--- src/rtl/nalu_parser_sched.sv ---
// NAL unit header scheduler: reads the 2-byte NAL header, dispatches one of VPS/SPS/PPS/slice
// parsers and reports skip/error/preempt. Build with NALU_WATCHDOG_EN to add the RUN watchdog.
module nalu_parser_sched #(
   parameter int unsigned WDOG_CYCLES = 4096
) (
   input  logic        clk,
   input  logic        rst_n,
   input  logic        i_nal_start,
   input  logic [7:0]  i_rbsp_in,
   input  logic [15:0] i_parser_fwd_len,
   input  logic [3:0]  i_parser_done,
   output logic [3:0]  o_parser_en,
   output logic [3:0]  o_parser_rst,
   output logic [3:0]  o_forward_len,
   output logic [5:0]  o_nal_unit_type,
   output logic [2:0]  o_temporal_id,
   output logic        o_busy,
   output logic        o_nal_done,
   output logic        o_nal_skipped,
   output logic        o_err,
   output logic [1:0]  o_err_code
);

   typedef enum logic [2:0] {
      StIdle, StHdr0, StWait0, StHdr1, StWait1, StDispatch, StRun
   } state_e;

   state_e      r_state, w_state_d;
   logic [3:0]  r_fwd, w_fwd_d;
   logic [5:0]  r_type, w_type_d;
   logic        r_forbid, w_forbid_d;
   logic [2:0]  r_tid, w_tid_d;
   logic [1:0]  r_k, w_k_d;
   logic [3:0]  r_prst, w_prst_d;
   logic        r_done, w_done_d;
   logic        r_skip, w_skip_d;
   logic        r_err, w_err_d;
   logic [1:0]  r_err_code, w_err_code_d;

   logic        w_preempt;
   logic [3:0]  w_run_onehot;
   logic [3:0]  w_run_fwd;
   logic [3:0]  w_dispatch_rst;
   logic        w_dec_ok;
   logic [1:0]  w_dec_k;
   logic        w_wdog_hit;

`ifdef NALU_WATCHDOG_EN
   localparam logic [15:0] WdogLast = 16'(WDOG_CYCLES - 1);
   logic [15:0] r_wdog, w_wdog_d;

   assign w_wdog_hit = (r_wdog == WdogLast);

   always_ff @(posedge clk) begin
      if (!rst_n) r_wdog <= '0;
      else        r_wdog <= w_wdog_d;
   end
`else
   logic w_unused_wdog;

   assign w_wdog_hit    = 1'b0;
   assign w_unused_wdog = (WDOG_CYCLES != 0);
`endif

   assign w_preempt    = i_nal_start && (r_state != StIdle);
   assign w_run_onehot = 4'b0001 << r_k;
   assign w_run_fwd    = i_parser_fwd_len[{r_k, 2'b00} +: 4];

   always_comb begin
      w_dec_ok = 1'b1;
      w_dec_k  = 2'd3;
      if (r_type == 6'd32)      w_dec_k = 2'd0;
      else if (r_type == 6'd33) w_dec_k = 2'd1;
      else if (r_type == 6'd34) w_dec_k = 2'd2;
      else if (!(r_type inside {[6'd0:6'd9], [6'd16:6'd21]})) w_dec_ok = 1'b0;
   end

   always_comb begin
      w_state_d      = r_state;
      w_fwd_d        = 4'd0;
      w_type_d       = r_type;
      w_forbid_d     = r_forbid;
      w_tid_d        = r_tid;
      w_k_d          = r_k;
      w_prst_d       = 4'd0;
      w_done_d       = 1'b0;
      w_skip_d       = 1'b0;
      w_err_d        = 1'b0;
      w_err_code_d   = r_err_code;
      w_dispatch_rst = 4'd0;
`ifdef NALU_WATCHDOG_EN
      w_wdog_d       = r_wdog;
`endif
      // A new NAL start outside RUN abandons the header in flight.
      if (w_preempt && (r_state != StRun)) begin
         w_err_d      = 1'b1;
         w_err_code_d = 2'd3;
         w_state_d    = StHdr0;
      end else begin
         unique case (r_state)
            StIdle: begin
               if (i_nal_start) w_state_d = StHdr0;
            end
            StHdr0: begin
               w_forbid_d = i_rbsp_in[7];
               w_type_d   = i_rbsp_in[6:1];
               w_fwd_d    = 4'd8;
               w_state_d  = StWait0;
            end
            StWait0: w_state_d = StHdr1;
            StHdr1: begin
               w_tid_d   = i_rbsp_in[2:0] - 3'd1;
               w_fwd_d   = 4'd8;
               w_state_d = StWait1;
            end
            StWait1: w_state_d = StDispatch;
            StDispatch: begin
               if (r_forbid) begin
                  w_err_d      = 1'b1;
                  w_err_code_d = 2'd1;
                  w_state_d    = StIdle;
               end else if (w_dec_ok) begin
                  w_k_d          = w_dec_k;
                  w_dispatch_rst = 4'b0001 << w_dec_k;
                  w_state_d      = StRun;
`ifdef NALU_WATCHDOG_EN
                  w_wdog_d       = '0;
`endif
               end else begin
                  w_skip_d  = 1'b1;
                  w_state_d = StIdle;
               end
            end
            StRun: begin
               // Completion beats a coincident start; the new header still begins next cycle.
               if (i_parser_done[r_k]) begin
                  w_done_d  = 1'b1;
                  w_state_d = i_nal_start ? StHdr0 : StIdle;
               end else if (i_nal_start) begin
                  w_err_d      = 1'b1;
                  w_err_code_d = 2'd3;
                  w_prst_d     = w_run_onehot;
                  w_state_d    = StHdr0;
               end else if (w_wdog_hit) begin
                  w_err_d      = 1'b1;
                  w_err_code_d = 2'd2;
                  w_prst_d     = w_run_onehot;
                  w_state_d    = StIdle;
               end else begin
`ifdef NALU_WATCHDOG_EN
                  w_wdog_d = r_wdog + 16'd1;
`endif
               end
            end
            default: w_state_d = StIdle;
         endcase
      end
   end

   always_ff @(posedge clk) begin
      if (!rst_n) begin
         r_state    <= StIdle;
         r_fwd      <= 4'd0;
         r_type     <= 6'd0;
         r_forbid   <= 1'b0;
         r_tid      <= 3'd0;
         r_k        <= 2'd0;
         r_prst     <= 4'hF;
         r_done     <= 1'b0;
         r_skip     <= 1'b0;
         r_err      <= 1'b0;
         r_err_code <= 2'd0;
      end else begin
         r_state    <= w_state_d;
         r_fwd      <= w_fwd_d;
         r_type     <= w_type_d;
         r_forbid   <= w_forbid_d;
         r_tid      <= w_tid_d;
         r_k        <= w_k_d;
         r_prst     <= w_prst_d;
         r_done     <= w_done_d;
         r_skip     <= w_skip_d;
         r_err      <= w_err_d;
         r_err_code <= w_err_code_d;
      end
   end

   // Parser lengths pass straight through in RUN: parsers rely on a one-cycle aligner turnaround.
   assign o_forward_len   = w_preempt ? 4'd0 : ((r_state == StRun) ? w_run_fwd : r_fwd);
   assign o_parser_en     = (r_state == StRun) ? w_run_onehot : 4'd0;
   assign o_parser_rst    = r_prst | w_dispatch_rst;
   assign o_nal_unit_type = r_type;
   assign o_temporal_id   = r_tid;
   assign o_busy          = (r_state != StIdle);
   assign o_nal_done      = r_done;
   assign o_nal_skipped   = r_skip;
   assign o_err           = r_err;
   assign o_err_code      = r_err_code;

endmodule

--- config.mk ---
export PLATFORM = asap7
export DESIGN_NAME = nalu_parser_sched
export DESIGN_NICKNAME = d
export VERILOG_FILES = /design/src/rtl/nalu_parser_sched.sv
export SDC_FILE = /design/constraint.sdc
export NUM_CORES = 1
export LEC_CHECK = 0
export BUFFER_PORTS_ARGS = -buffer_cell BUFx2_ASAP7_75t_R
export CORE_ASPECT_RATIO = 1.75
export CORE_MARGIN = 1.5
export CORE_UTILIZATION = 45
export CORNER = BC
export DETAILED_ROUTE_END_ITERATION = 10
export PLACE_DENSITY = 0.76
export RECOVER_POWER = 100
export SLEW_MARGIN = 20
export SYNTH_ARGS = -nofsm -noshare
export SYNTH_HDL_FRONTEND = slang
export SYNTH_SLANG_ARGS = --single-unit
--- constraint.sdc ---
# times in ps, capacitances in fF
create_clock -name clk -period 187 [get_ports clk]
set_input_delay 9.35 -clock clk [delete_from_list [all_inputs] [get_ports clk]]
set_output_delay 9.35 -clock clk [all_outputs]
set_load 5 [all_outputs]
==> impl_metrics.yaml, run 1 <==
global_route:
  grt_pass1_vias: 1865
  gr-total-overflow: 0
  grt_pass1_wl_um: 829
  grtUsageTotal_pct: 6.19
  grt_start_max_net_pins: 22
worst_setup_path:
  r2r_setup_slack_ps: 8
  cpMostUsedCell: "OA211x2"
  critPathLaunchType: "register"
  critical_path_arrival_ps: 205
  crit_path_max_fanout: 5
  end_kind: "output pin"
  max_stage_delay_ps: 51
  timing.rr.start: "r_state[1]"
  cp.required_ps: 178
  r2r_cells: 5
  path_cells: "OA211x2 -> AO221x1 -> OA211x2 -> AO21x1 -> BUFx3"
  cp_slowest_cell: "DFFHQNx1"
  critical_path_class: "register to output pin"
  r2r_end: "o_temporal_id[2]"
cells_and_area:
  diodes: 0
  finalInstanceArea_um2: 32.1
  final_nets: 296
  final_util_pct: 65.3
  drive_gt1_share_pct: 63.6
  syn2layout_area_growth_pct: 40.9
die:
  core_area_um2: 49.1
  rows: 34
  start_util_pct: 46.4
  die_area_um2: 104
  num_io_pins: 58
  die_h_um: 12.4
  die_x_um: 8.38
synthesis:
  ys_ff_latch: 25
  synth_cell_types: 28
  synth_top_area_share_pct: 32.0
  syn_nets: 219
  ys_seq_area_share_pct: 32.0
  syn_avg_cell_area_um2: 0.121
  synth.cell_area_um2: 22.8
  synth_area_leaders: "DFFHQNx1 32%, OA211x2 13%, AND2x2 7.7%"
  ys.flop_type: "DFFHQNx1"
  ys_warn_count: 1
  synthCells: 188
  async_reset_ff_share_pct: 0
  yosys.area.top_type: "DFFHQNx1"
sta:
  worst_slew_pin_slew_ps: 50.6
  finalCritPeriodShare_pct: 115
  finalClockSkew_ps: 3.96
  clock.fmax_ghz: 4.66
  timing.final.ws_setup_ps: -27.6
  slew_headroom_pct: 84.2
  final_hold_viol_count: 0
  grt_setup_unrepaired: "true"
  period_minus_slack_ps: 215
  setup_violations: 12
  final-max-slew-violation-count: 0
place:
  portBuffers: 57
  hpwl_um: 404
  gp_congestion: 0.511
  pre_cts_slack_ps: 9.77
  placed_area_um2: 28.5
clocking:
  clk_pin_slew_ps: 36
  cts.sinks: 25
  cts_root_buffer: "BUFx2"
  cts_tree: "built"
  clkLatencyLatePin_ps: 39
  numCtsBuffers: 3
  cts_buffer_depth: 2
  htreeDepth: 1
worst_hold_path:
  min_path_cells: 3
  hold_path.class: "primary input to register"
  worstHoldStart: "i_nal_start"
  holdPathEnd: "o_nal_skipped"
run_status:
  status: "finished with violations"
  violations: "setup timing"
drt:
  drtPass1Iterations: 2
  wl_um: 531
  wl_per_cell_um: 1.60
  viasPerCell: 5.66
  num_vias: 1879
  drc: 0
  antenna_left: 0
  drt_iter0_drc: 43
run:
  max_cap_viol_count: 0
power_and_ir_drop:
  power_density_nw_per_um2: 17600
  p_leak_uw: 0.0233
  worst_ir_drop_vdd_uv: 17800
-- critical path, delay by kind of cell (launching register included) --
kind / cells / cell delay, ps
DFF: 1 / 51
buffers and inverters: 1 / 17
AOI/OAI and AO/OA: 4 / 97
-- registers in the layout, summed over array words and instances (netlist names) --
register	cells
r_k	2
o_nal_done	1
o_temporal_id	3
o_err_code	2
r_forbid	1
o_nal_unit_type	6
r_prst	4
o_err	1
o_nal_skipped	1
r_fwd	1
r_state	3
-- how the worst max path moves through the flow --
stage | start | to | slack (ps) | cells past startpoint
2_1_floorplan | o_nal_unit_type[4] | o_parser_rst[2] | 21 | 4
3_3_place_gp | o_nal_unit_type[3] | o_parser_rst[2] | 12 | 5
3_5_place_dp | o_nal_unit_type[3] | o_parser_rst[2] | 10 | 5
4_1_cts | o_nal_unit_type[3] | o_parser_rst[2] | -27 | 5
5_1_grt | o_nal_unit_type[3] | o_parser_rst[2] | -33 | 5
6_report | o_nal_unit_type[3] | o_parser_rst[2] | -28 | 5
-- metrics by stage --
| step | setup TNS [ps] | instances | hold slack [ps] | total power (uW) |
|---|---|---|---|---|
| after global routing | -226 | 332 | 0.972 | 576 |
| after global placement | 0 | 311 | 38.8 | 386 |
| final | -160 | 332 | 1.28 | 563 |
| after detailed placement | 0 | 311 | 39.3 | 386 |
| after floorplan | 0 | 188 | 23.9 | 352 |
| after CTS | -141 | 331 | 0.210 | 563 |
-- repair_timing --
item / in CTS / in global routing
endpoints found under the setup margin: 12 / 12
hold buffers: 2 / 0
pin swaps: 9 / 4
gates cloned: 2 / 0
gates resized for setup: 42 / 5
hold endpoints to repair: 2 / 0
setup buffers: 12 / 1
-- cell families after synthesis --
logic type,share of synthesized area [%]
and+or+nand+nor,23.6
AOI/OAI and AO/OA,29.2
buffers and inverters,12.4
DFF,32.0
xor gates and xnor gates,2.82
-- cell usage in the layout, fill, tap and decap left out, types with 2 or more instances in the layout --
cell type / n
OR4x1: 3
XOR2x2: 2
DFFHQNx2: 2
INVx1: 27
AND2x4: 7
BUFx3: 19
AO21x1: 16
BUFx6f: 11
OR2x2: 11
BUFx2: 56
AND5x1: 3
NOR2x1: 3
OA21x2: 4
DFFHQNx1: 23
XNOR2x2: 2
AND3x1: 3
AND2x2: 13
OA211x2: 25
OAI21x1: 4
INVx2: 3
OA31x2: 5
NAND2x1: 11
-- area by class of cell --
class	count	area [um2]
Clock buffer	4	0.656
Multi-Input combinational cell	120	13.4
Sequential cell	25	7.32
Fill cell	278	17.0
Tap cell	68	1.98
Timing Repair Buffer	83	7.13
Inverter	32	1.56
-- Yosys cell counts (4+ instances only) --
master,number
BUFx6f,5
DFFHQNx1,25
NAND2x1,12
OA211x2,25
OA21x2,4
AND2x2,20
OA31x2,5
OAI21x1,4
AND3x1,4
AO21x1,16
OR2x2,11
AND5x1,4
INVx1,28
-- report_power, final --
group | total (uW) | leakage [uW] | internal (uW) | switching [uW]
Clock | 163 | 0.000587 | 93.5 | 69.2
Combinational | 170 | 0.0186 | 92.0 | 78.4
Sequential | 230 | 0.00412 | 218 | 11.8
Total | 563 | 0.0233 | 404 | 159
-- layer usage --
layer  vias up  wire length [um]  GRT usage (%)  part of all wire (%)
M7           -                 0              0                     0
M6           0                 0              0                     0
M5           0                30           2.57                   5.6
M4          27                50           2.41                   9.4
M3         109               278           14.0                    52
M2         954               172           10.8                    32
M1         789                 -              -                     -
Power figures use the tool's default switching activity.
==> run 2: changes to the inputs <==
- MAX_ROUTING_LAYER: unset -> M5
==> run 2 against run 1 <==
Effect of this change: the run still ends with setup timing unresolved; global-route usage increased by 2.1 points; wire length increased by 3.0%; core utilization decreased by 0.45 points; clock skew increased by 0.40 ps; non-clock buffer count decreased by 2; final cell count decreased by 0.60%; critical path type unchanged; largest cell class unchanged; largest power group unchanged.
==> impl_metrics.yaml, run 2 (same netlist as run 1, synthesis figures left out) <==
die:
  num_io_pins: 58
  die_x_um: 8.38
  start_util_pct: 46.4
  die_area_um2: 104
  rows: 34
  core_area_um2: 49.1
  die_h_um: 12.4
sta:
  slew_headroom_pct: 84.2
  finalCritPeriodShare_pct: 117
  worst_slew_pin_slew_ps: 50.7
  grt_setup_unrepaired: "true"
  setup_violations: 16
  fin_tns_setup_ps: -187
  final_hold_viol_count: 0
  hold_slack_ps: 3.81
  timing.final.ws_setup_ps: -31.3
  finalClockSkew_ps: 4.36
  final-max-slew-violation-count: 0
  period_minus_slack_ps: 218
  clock.fmax_ghz: 4.58
place:
  hpwl_um: 409
  dp_cells: 311
  gp_congestion: 0.525
  placed_area_um2: 28.5
  portBuffers: 57
  pre_cts_slack_ps: 9.09
worst_setup_path:
  r2r_cells: 5
  end_kind: "output pin"
  critical_path_arrival_ps: 209
  r2r_end: "o_temporal_id[2]"
  timing.rr.start: "r_state[1]"
  r2r_setup_slack_ps: -4
  critical_path_class: "register to output pin"
  crit_path_max_fanout: 6
  crit_start: "o_nal_unit_type[3]"
  cp.required_ps: 178
  critPathLaunchType: "register"
clocking:
  cts_tree: "built"
  clk_pin_slew_ps: 36
  cts.sinks: 25
  cts_root_buffer: "BUFx2"
  numCtsBuffers: 3
  htreeDepth: 1
  cts_buffer_depth: 2
  clkLatencyLatePin_ps: 39
global_route:
  gr-total-overflow: 0
  grt_pass1_vias: 1902
  grt_start_max_net_pins: 22
  grtUsageTotal_pct: 8.30
  grt_pass1_wl_um: 848
cells_and_area:
  drive_gt1_share_pct: 63.7
  largest_reg_flops: 6
  syn2layout_area_growth_pct: 39.9
  fillerInstances: 269
  diodes: 0
  mostFrequentLayoutCells: "58 x BUFx2, 27 x INVx1, 25 x OA211x2"
  fin_cells: 330
  layout_commonest_cell: "BUFx2"
  final_nets: 294
  finalInstanceArea_um2: 31.8
worst_hold_path:
  holdPathEnd: "o_nal_unit_type[4]"
  hold_path.class: "primary input to register"
  worstHoldStart: "i_rbsp_in[5]"
  min_path_cells: 3
drt:
  wl_per_cell_um: 1.66
  num_vias: 1924
  highest_layer: "M5"
  wl_m3_um: 290
  wl_um: 547
  m2Wirelength_um: 187
  drt_iter0_drc: 82
  drtPass1Iterations: 2
  viasPerCell: 5.83
  antenna_left: 0
  dr_wl_m4_um: 41
  drc: 0
run_status:
  status: "finished with violations"
  violations: "setup timing"
power_and_ir_drop:
  p_leak_uw: 0.0229
  worst_ir_drop_vdd_uv: 11800
  power_density_nw_per_um2: 17600
run:
  max_cap_viol_count: 0
-- run 2: changes by cell type in the layout (fill, tap and decap cells not counted) --
cell      delta
DFFHQNx1     -1
INVx3        +1
DFFHQNx2     +1
BUFx3        -4
BUFx6f       -1
BUFx2        +2
BUFx4        +1
INVx2        -1
-- run 2: cell type report --
type	instances	area [um2]	area share, %
clock buffers	4	0.656	2.06
inverters	32	1.57	4.95
multi-input cells	120	13.4	42.1
flip-flops and latches	25	7.33	23.0
well taps	68	1.98	6.23
repair buffers	81	6.88	21.6
-- run 2: worst max path at each step --
stage / slack (ps) / endpoint
finish: -31 / o_parser_rst[3]
global placement: 12 / o_parser_rst[2]
detailed placement: 9 / o_parser_rst[2]
CTS: -35 / o_parser_rst[3]
floorplan: 21 / o_parser_rst[2]
global route: -38 / o_parser_rst[3]
-- run 2: stage by stage --
step                util (%)  power, uW
finish                  64.9        560
global route            64.9        573
CTS                     64.6        563
detailed placement      58.0        387
global placement        58.0        386
floorplan                  -        352
-- run 2: routing by layer --
layer / vias to the layer above / GRT usage [%]
M1: 785 / -
M2: 1004 / 11.7
M3: 108 / 14.5
M4: 27 / 1.69
M5: 0 / 2.76
M6: 0 / -
M7: - / -
-- run 2: what timing repair did --
item / 4_1_cts / 5_1_grt
hold endpoints to repair: 3 / 0
setup buffers: 9 / 1
cloned: 2 / 0
pin swaps: 14 / 7
endpoints found under the setup margin: 12 / 12
hold buffers: 3 / 0
resized for setup: 45 / 4
-- run 2: power by group --
part           total [uW]  internal (uW)  leakage (uW)  switching, uW
Clock                 163           93.6      0.000587           69.6
Combinational         166           88.3        0.0181           77.8
Sequential            231            218       0.00416           12.3
Total                 560            400        0.0229            160
-- run 2: worst max-delay path, cell delays in order, from the launching register on --
cell	delay [ps]
DFFHQNx2	55
OA211x2	25
AO221x1	26
OA211x2	31
AO21x1	16
BUFx3	16
